==> src/rtl/scmp_status_reg.sv <==
// SC/MP status register: ALU flag capture, CAS writes, the interrupt-enable bit,
// the F2..F0 user flags and the sense-pin synchronisers feeding interrupt qualification.
module scmp_status_reg #(
    parameter int SYNC_STAGES = 2
) (
    input  logic       clk_i,
    input  logic       rst_i,
    input  logic       alu_cy_i,
    input  logic       alu_ov_i,
    input  logic       alu_hcy_i,
    input  logic       ld_cy_i,
    input  logic       ld_ov_i,
    input  logic       ld_hcy_i,
    input  logic       sr_wr_i,
    input  logic [7:0] sr_d_i,
    input  logic       ien_i,
    input  logic       dint_i,
    input  logic       int_ack_i,
    input  logic       sense_a_i,
    input  logic       sense_b_i,
    output logic [7:0] sr_o,
    output logic       cy_o,
    output logic       ov_o,
    output logic       hcy_o,
    output logic [2:0] flag_o,
    output logic       int_req_o
);

    logic                   r_cy;
    logic                   r_ov;
    logic                   r_hcy;
    logic                   r_ie;
    logic [2:0]             r_f;
    logic [SYNC_STAGES-1:0] r_sa_sync;
    logic [SYNC_STAGES-1:0] r_sb_sync;

    logic                   w_cy_nxt;
    logic                   w_ov_nxt;
    logic                   w_hcy_nxt;
    logic                   w_ie_nxt;
    logic [2:0]             w_f_nxt;
    logic                   w_sa_last;
    logic                   w_sb_last;

    // Next-state selection; a CAS write overrides ALU captures, an acknowledge overrides everything on IE.
    always_comb begin
        w_cy_nxt  = r_cy;
        w_ov_nxt  = r_ov;
        w_hcy_nxt = r_hcy;
        w_ie_nxt  = r_ie;
        w_f_nxt   = r_f;
        if (sr_wr_i) begin
            w_cy_nxt = sr_d_i[7];
            w_ov_nxt = sr_d_i[6];
            w_f_nxt  = sr_d_i[2:0];
        end else begin
            if (ld_cy_i) begin
                w_cy_nxt = alu_cy_i;
            end else begin
                w_cy_nxt = r_cy;
            end
            if (ld_ov_i) begin
                w_ov_nxt = alu_ov_i;
            end else begin
                w_ov_nxt = r_ov;
            end
        end
        if (ld_hcy_i) begin
            w_hcy_nxt = alu_hcy_i;
        end else begin
            w_hcy_nxt = r_hcy;
        end
        if (int_ack_i) begin
            w_ie_nxt = 1'b0;
        end else if (sr_wr_i) begin
            w_ie_nxt = sr_d_i[3];
        end else if (dint_i) begin
            w_ie_nxt = 1'b0;
        end else if (ien_i) begin
            w_ie_nxt = 1'b1;
        end else begin
            w_ie_nxt = r_ie;
        end
    end

    // Architectural state and sense synchronisers; synchronisers shift regardless of strobes.
    always_ff @(posedge clk_i) begin
        if (rst_i) begin
            r_cy      <= 1'b0;
            r_ov      <= 1'b0;
            r_hcy     <= 1'b0;
            r_ie      <= 1'b0;
            r_f       <= 3'b000;
            r_sa_sync <= {SYNC_STAGES{1'b0}};
            r_sb_sync <= {SYNC_STAGES{1'b0}};
        end else begin
            r_cy      <= w_cy_nxt;
            r_ov      <= w_ov_nxt;
            r_hcy     <= w_hcy_nxt;
            r_ie      <= w_ie_nxt;
            r_f       <= w_f_nxt;
            r_sa_sync <= {r_sa_sync[SYNC_STAGES-2:0], sense_a_i};
            r_sb_sync <= {r_sb_sync[SYNC_STAGES-2:0], sense_b_i};
        end
    end

    assign w_sa_last = r_sa_sync[SYNC_STAGES-1];
    assign w_sb_last = r_sb_sync[SYNC_STAGES-1];

    assign sr_o      = {r_cy, r_ov, w_sb_last, w_sa_last, r_ie, r_f};
    assign cy_o      = r_cy;
    assign ov_o      = r_ov;
    assign hcy_o     = r_hcy;
    assign flag_o    = r_f;
    assign int_req_o = r_ie & w_sa_last;

endmodule

==> config.mk <==
export PLATFORM = asap7
export DESIGN_NAME = scmp_status_reg
export DESIGN_NICKNAME = d
export VERILOG_FILES = /design/src/rtl/scmp_status_reg.sv
export SDC_FILE = /design/constraint.sdc
export NUM_CORES = 1
export LEC_CHECK = 0
export ABC_AREA = 1
export BUFFER_PORTS_ARGS = -buffer_cell BUFx3_ASAP7_75t_R
export CORE_MARGIN = 3
export CORE_UTILIZATION = 45
export CORNER = TC
export CTS_BUF_LIST = BUFx8_ASAP7_75t_R
export CTS_CLUSTER_SIZE = 14
export DETAILED_ROUTE_END_ITERATION = 10
export PLACE_DENSITY = 0.89
export SETUP_SLACK_MARGIN = 50.0
export SYNTH_ARGS = -nofsm -noshare
export SYNTH_HDL_FRONTEND = slang
export SYNTH_SLANG_ARGS = --single-unit
==> constraint.sdc <==
# times in ps, capacitances in fF
create_clock -name clk_i -period 144 [get_ports clk_i]
set_clock_uncertainty 10 [all_clocks]
set_input_delay 28.8 -clock clk_i [delete_from_list [all_inputs] [get_ports clk_i]]
set_output_delay 28.8 -clock clk_i [all_outputs]
set_load 0.5 [all_outputs]
==> impl_metrics.tcl, run 1 <==
set metrics [dict create \
    outcome "complete, but fails checks" \
    violations "negative setup slack" \
    worstHoldPathType "primary input to flip-flop" \
    period_needed_ps 173 \
    post_synth_instance_area_um2 7.55 \
    setup_viol 16 \
    io_buffers 34 \
    dp.cells 113 \
    area_delta_synth_final_pct 67.2 \
    synth_fp_nets 82 \
    vias 609 \
    p_sw_uw 57.0 \
    clockBufferDepth 2 \
    worst-path-max-fanout 3 \
    multi_input_area_um2 3.05 \
    regArea_um2 3.21 \
    grt_pass1_wl_um 327 \
    critical_path_class "flip-flop to output pin" \
    dieArea_um2 102 \
    yosysTopAreaCell "DFFHQNx1" \
    pwr-share-seq 0.384 \
    cts_made_buffers 3 \
    wire_per_inst_um 1.71 \
    final_net_count 128 \
    cts-root-buf "BUFx8" \
    start_util 0.493 \
    gp_congestion 0.486 \
    cts_num_sinks 11 \
    pin_count 37 \
    slew_viol_final 0 \
    leakage_uw 0.0117 \
    n_antenna_cell 0 \
    clock_latency_ps 42 \
    ys_top_cells_by_area "DFFHQNx1, NOR2x1, BUFx2, AOI21x1, AOI211x1" \
    ir_drop_v 0.00896 \
    syn_inst 60 \
    synthDistinctLibCells 15 \
    vias_per_cell 4.58 \
    syn_area_per_cell_um2 0.126 \
    post_dp_cell_area_um2 10.8 \
    slew_headroom 0.865 \
    power.density_nw_per_um2 20400 \
    yosys_warnings 1 \
    worstPathArrival_ps 134 \
    grt_usage 0.0278 \
    final_cell_mix "BUFx3, INVx1, DFFHQNx1" \
    grt_max_degree 10 \
    design.core.area_um2 15.3 \
    die_x_um 10.1 \
    critical_path.endpoint_type "output pin" \
    final_cells 133 \
    worstSetupStartpointType "flip-flop" \
    synth_top_area_frac 0.425 \
    swShare 0.221 \
    final_area_um2 12.6 \
    grt_pass1_vias 660 \
    post-route-period-util 1.20 \
    drv_cap 0 \
    firstDrtPassIters 2 \
    drt_iter0_drc 2 \
    hold_viol_final 0 \
    ys_seq_area_frac 0.425 \
    wl_um 228 \
    setup-tns-final_ps -362 \
    tritoncts "built" \
    clk_pin_slew_ps 11 \
    worst_slack_ps -28.7 \
    worstMarginPinSlew_ps 43.1 \
    rsz0062_at_grt "yes" \
    final_common_cell "BUFx3" \
    synth-seq-cells 11 \
    max_freq_ghz 5.79 \
    layout-drive-gt1-share 0.590 \
    crit_required_ps 105 \
    combPwrFrac 0.212 \
    ant_nets 0 \
    drc 0 \
    fp.dieH_um 10.1 \
    p_int_uw 201 \
    fill_cells 79 \
    placementRows 14 \
    power_uw 258 \
    clkPwrFrac 0.404 \
    htreeDepth 1 \
    post-dp-hpwl_um 190 \
    grt_overflow 0 \
]
-- repair_timing --
action                     4_1_cts  5_1_grt
hold buffers                     9        0
hold endpoints to repair         8        0
setup endpoints to repair       22       22
setup buffers                    5        2
resized for setup                0        0
-- critical path, stage by stage (launching register included) --
cell and delay [ps]:
DFFHQNx1 59, NOR2x1 14, BUFx3 19
-- synthesized netlist by cell type --
cell,number
INVx6,1
BUFx2,8
NOR2x1,8
AOI211x1,3
AND2x2,3
OAI21x1,3
BUFx6f,1
NOR2x2,1
INVx1,11
INVx4,1
NAND2x1,1
DFFHQNx1,11
OA21x2,1
OR2x2,2
AOI21x1,5
-- flip-flops by register name, summed over array words and instances (netlist names) --
| register | cells |
|---|---|
| r_ie | 1 |
| r_sb_sync | 2 |
| ov_o | 1 |
| flag_o | 3 |
| hcy_o | 1 |
| r_sa_sync | 2 |
| cy_o | 1 |
-- worst paths after layout --
check	depth (start not counted)	start	slack, ps	to
hold / removal	4	int_ack_i	0.07	r_ie
setup reg to reg	5	r_ie	-9	r_ie
hold reg to reg	1	r_sa_sync[0]	40	r_sa_sync[1]
setup / recovery	2	r_ie	-29	int_req_o
-- area by class of cell --
type	instances	area share
Clock buffer	3	0.0416
Clock inverter	1	0.00346
Inverter	13	0.0589
Multi-Input combinational cell	27	0.241
Sequential cell	11	0.254
Tap cell	28	0.0647
Timing Repair Buffer	50	0.336
-- power groups by stage --
| stage | Combinational (µW) | Clock (µW) | Sequential [µW] |
|---|---|---|---|
| after CTS | 54.2 | 104 | 99.1 |
| final | 54.8 | 104 | 99.0 |
| after global placement | 45.3 | 0 | 101 |
| after floorplan | 25.6 | 0 | 101 |
| after global routing | 57.7 | 108 | 99.3 |
| after detailed placement | 45.9 | 0 | 102 |
-- metal layers --
layer  up-vias  wire [µm]  GRT usage
M1         262          -          -
M5           0         36     0.0250
M7           -          0          0
M3          39         88     0.0436
M4          19         46     0.0376
M2         289         56     0.0360
M6           0          0          0
-- through the flow --
stage          hold slack [ps]  setup WS, ps  utilization
2_1_floorplan             21.8          18.5            -
3_3_place_gp              38.9          13.8        0.705
3_5_place_dp              39.7          13.5        0.705
4_1_cts                  0.127         -29.7        0.813
5_1_grt                  0.761         -32.1        0.825
6_report                0.0675         -28.7        0.825
-- logic make-up after synthesis --
family          after synthesis  share of synthesized area
buf+inv                      22                      0.187
simple gates                 15                      0.181
compound gates               12                      0.207
flops                        11                      0.425
No activity file was read; power rests on OpenSTA's default activity.
==> run 2: changes to the inputs <==
Settings changed: CORE_ASPECT_RATIO set to 1.1, CORE_UTILIZATION 45 to 38, PLACE_DENSITY 0.89 to 0.79.
==> impl_metrics.tcl, run 2 (same netlist as run 1, synthesis figures left out) <==
set metrics [dict create \
    outcome "complete, but fails checks" \
    violations "negative setup slack" \
    worstPathArrival_ps 134 \
    slew_viol_final 0 \
    io_buffers 34 \
    grt_pass1_wl_um 312 \
    cts_num_sinks 11 \
    ir_drop_v 0.00927 \
    vias_per_cell 4.39 \
    pin_count 37 \
    wl_um 217 \
    final_common_cell "BUFx3" \
    largest_reg_flops 3 \
    power.density_nw_per_um2 20100 \
    ant_nets 0 \
    fp.dieH_um 10.7 \
    drc 0 \
    crit_required_ps 105 \
    grt_overflow 0 \
    final_net_count 130 \
    p_int_uw 202 \
    rsz0062_at_grt "yes" \
    leakage_uw 0.0118 \
    gp_congestion 0.444 \
    place_ws_ps 12.8 \
    grtUsagem3 0.0392 \
    worst_slack_ps -29.3 \
    hold_viol_final 0 \
    critical_path_class "flip-flop to output pin" \
    firstDrtPassIters 2 \
    grt_pass1_vias 650 \
    htreeDepth 1 \
    period_needed_ps 173 \
    placementRows 16 \
    grt.busiest_layer "M3" \
    wire_per_inst_um 1.56 \
    worstSetupStartpointType "flip-flop" \
    vias 610 \
    pwr-share-seq 0.383 \
    drt_iter0_drc 2 \
    design.core.area_um2 18.2 \
    clk_pin_slew_ps 12 \
    swShare 0.218 \
    post_cts_resized 0 \
    worstMarginPinSlew_ps 41.8 \
    worst-path-max-fanout 3 \
    combPwrFrac 0.215 \
    n_antenna_cell 0 \
    fin_util 0.708 \
    cts-root-buf "BUFx8" \
    clock_latency_ps 42 \
    setup_viol 15 \
    grt_usage 0.0246 \
    layout-drive-gt1-share 0.598 \
    fill_cells 106 \
    groute.layer.m4.usage 0.0239 \
    post-route-period-util 1.20 \
    area_delta_synth_final_pct 70.7 \
    dieArea_um2 109 \
    clkPwrFrac 0.402 \
    start_util 0.415 \
    max_freq_ghz 5.77 \
    hold_slack_ps 0.356 \
    grt_max_degree 10 \
    cts_made_buffers 3 \
    clockBufferDepth 2 \
    die_x_um 10.3 \
    critical_path.endpoint_type "output pin" \
    grt_util_m2 0.0266 \
    final_cell_mix "BUFx3, INVx1, DFFHQNx1, BUFx2, NOR2x1" \
    tritoncts "built" \
    slew_headroom 0.869 \
    post-dp-hpwl_um 194 \
    p_sw_uw 56.5 \
    drv_cap 0 \
    worstHoldPathType "primary input to flip-flop" \
]
==> run 2: changes by cell type in the layout (fill, tap and decap cells not counted), sizes merged <==
cell,delta
BUF,+2
==> run 2: metrics by stage <==
step	total power, µW	std cells	area (µm²)	TNS (ps)
after floorplan	127	60	7.96	0
after global placement	147	117	10.9	0
after detailed placement	147	117	10.9	0
after CTS	259	137	12.7	-364
after global routing	267	139	12.9	-418
final	259	139	12.9	-352
==> run 2: layout make-up <==
class | count | area (µm²) | area share
tap | 32 | 0.933 | 0.0724
timing repair buffer | 52 | 4.39 | 0.340
multi-input combinational | 27 | 3.05 | 0.236
clock inverter | 1 | 0.0437 | 0.00339
clock buffer | 3 | 0.525 | 0.0407
inverter | 13 | 0.744 | 0.0577
sequential | 11 | 3.21 | 0.249
==> run 2: repair_timing <==
item                                    CTS  global route
endpoints found under the hold margin     8             0
hold buffers                             11             0
endpoints found under the setup margin   22            22
setup buffers                             5             2
==> run 2: critical path, stage by stage (launching register included) <==
cell and delay, ps:
DFFHQNx1 59, NOR2x1 14, BUFx3 19
==> run 2: power groups by stage <==
stage | Combinational (µW) | Sequential, µW | Clock [µW]
CTS | 55.1 | 99.0 | 104
floorplan | 25.6 | 101 | 0
detailed placement | 46.0 | 101 | 0
global placement | 45.3 | 101 | 0
global route | 58.8 | 99.1 | 109
finish | 55.7 | 98.9 | 104
==> run 2: routing by layer <==
| metal | vias up | routed length, µm | share of wire |
|---|---|---|---|
| M1 | 266 | - | - |
| M3 | 41 | 80 | 0.37 |
| M4 | 25 | 31 | 0.14 |
| M7 | - | 0 | 0 |
| M5 | 0 | 58 | 0.27 |
| M2 | 278 | 47 | 0.22 |
| M6 | 0 | 0 | 0 |
==> run 2: path summary, 6_finish.rpt <==
kind	from	end	slack [ps]	cells past startpoint
hold reg to reg	r_sa_sync[0]	r_sa_sync[1]	39	1
setup reg to reg	r_ie	r_ie	7	4
hold / removal	int_ack_i	r_ie	0.4	4
setup / recovery	r_ie	int_req_o	-29	2
==> run 3: changes to the inputs <==
Settings changed: CORE_ASPECT_RATIO 1.1 to unset, PLACE_DENSITY 0.79 to 0.81.
Clock period 144 ps to 140 ps, I/O delays scaled along.
==> impl_metrics.tcl, run 3 (same netlist as run 1, synthesis figures left out) <==
set metrics [dict create \
    outcome "complete, but fails checks" \
    violations "negative hold slack, negative setup slack" \
    regArea_um2 3.21 \
    slowest_stage "DFFHQNx1" \
    worst-path-max-fanout 3 \
    slew_viol_final 0 \
    post-dp-hpwl_um 189 \
    drv_cap 0 \
    ir_drop_v 0.00983 \
    vias_per_cell 4.47 \
    io_buffers 34 \
    worst_slack_ps -32.1 \
    crit_required_ps 102 \
    rsz0062_at_grt "yes" \
    cts_num_sinks 11 \
    final_cell_mix "BUFx3, INVx1, BUFx2" \
    pin_count 37 \
    grt_max_degree 10 \
    reg2reg_depth 4 \
    worstHoldPathType "primary input to flip-flop" \
    clockBufferDepth 2 \
    dieArea_um2 109 \
    slew_headroom 0.870 \
    final_area_um2 12.7 \
    leakage_uw 0.0116 \
    wl_um 213 \
    post_dp_cell_area_um2 10.8 \
    hold_slack_ps -0.134 \
    largest_reg_flops 3 \
    tritoncts "built" \
    r2r_end "r_ie" \
    fin_util 0.710 \
    cts-root-buf "BUFx8" \
    final_cells 136 \
    min_path_cells 4 \
    die_x_um 10.5 \
    max_freq_ghz 5.81 \
    firstDrtPassIters 2 \
    wire_per_inst_um 1.57 \
    dp.cells 115 \
    m2Wirelength_um 48 \
    htreeDepth 1 \
    cts_made_buffers 3 \
    design.core.area_um2 17.9 \
    wl_m3_um 79 \
    n_antenna_cell 0 \
    grt_pass1_wl_um 321 \
    post-route-period-util 1.23 \
    final_common_cell "BUFx3" \
    final_net_count 129 \
    grt_pass1_vias 653 \
    multi_input_area_um2 3.05 \
    power.density_nw_per_um2 20800 \
    m4_length_um 31 \
    worstMarginPinSlew_ps 41.7 \
    grt_overflow 0 \
    critical_path_class "flip-flop to output pin" \
    fill_cells 94 \
    layout-drive-gt1-share 0.594 \
    worstSetupStartpointType "flip-flop" \
    cpPeakStageDelay_ps 59 \
    setup_viol 15 \
    r2r_start "r_ie" \
    period_needed_ps 172 \
    gp_congestion 0.447 \
    path_cells "NOR2x1, BUFx3" \
    drt_iter0_drc 1 \
    area_delta_synth_final_pct 68.5 \
    critical_path.endpoint_type "output pin" \
    placementRows 15 \
    drc 0 \
    vias 608 \
    grt_usage 0.0250 \
    hold_path_end "r_ie" \
    hp-start "int_ack_i" \
    clk_pin_slew_ps 11 \
    worstPathArrival_ps 134 \
    start_util 0.421 \
    timing.reg2reg.setup_slack_ps 3 \
    ant_nets 0 \
    hold_viol_final 1 \
    place_ws_ps 10.7 \
    fp.dieH_um 10.5 \
    clock_latency_ps 42 \
]
==> run 3: through the flow <==
stage / power (µW) / hold slack (ps) / TNS (ps)
finish: 265 / -0.134 / -399
global placement: 151 / 39.1 / 0
floorplan: 130 / 21.0 / 0
global route: 273 / 1.52 / -463
CTS: 266 / 0.216 / -409
detailed placement: 151 / 39.5 / 0
==> run 3: report_power, final <==
part	switching [µW]	internal (µW)	total [µW]
Combinational	21.8	34.4	56.2
Clock	33.4	73.7	107
Sequential	2.91	98.9	102
==> run 3: critical path, delay by kind of cell (launching register included) <==
kind / cells / cell delay, ps
buf+inv: 1 / 19
flops: 1 / 59
simple gates: 1 / 14
==> run 3: worst max path at each step <==
stage	start	end	slack [ps]	depth (start not counted)
after global placement	r_ie	int_req_o	11	2
after global routing	r_ie	int_req_o	-36	2
after CTS	r_ie	int_req_o	-33	2
after detailed placement	r_ie	int_req_o	11	2
final	r_ie	int_req_o	-32	2
after floorplan	r_ie	r_ie	15	3
==> run 3: final cells by class <==
| class | count | area share |
|---|---|---|
| multi-input cells | 27 | 0.239 |
| well taps | 30 | 0.0687 |
| repair buffers | 51 | 0.337 |
| clock buffers | 3 | 0.0412 |
| flip-flops and latches | 11 | 0.252 |
| inverters | 13 | 0.0584 |
| clock inverters | 1 | 0.00344 |
==> run 3: timing repair <==
item / CTS / global route
gates resized for setup: 0 / 0
hold buffers: 12 / 0
setup endpoints to repair: 22 / 22
endpoints found under the hold margin: 8 / 0
setup buffers: 4 / 1
==> run 3: routing by layer <==
layer,track usage,up-vias,share of wire
M1,-,264,-
M4,0.0192,25,0.15
M2,0.0311,280,0.23
M7,0,-,0
M6,0,0,0
M3,0.0373,39,0.37
M5,0.0406,0,0.25
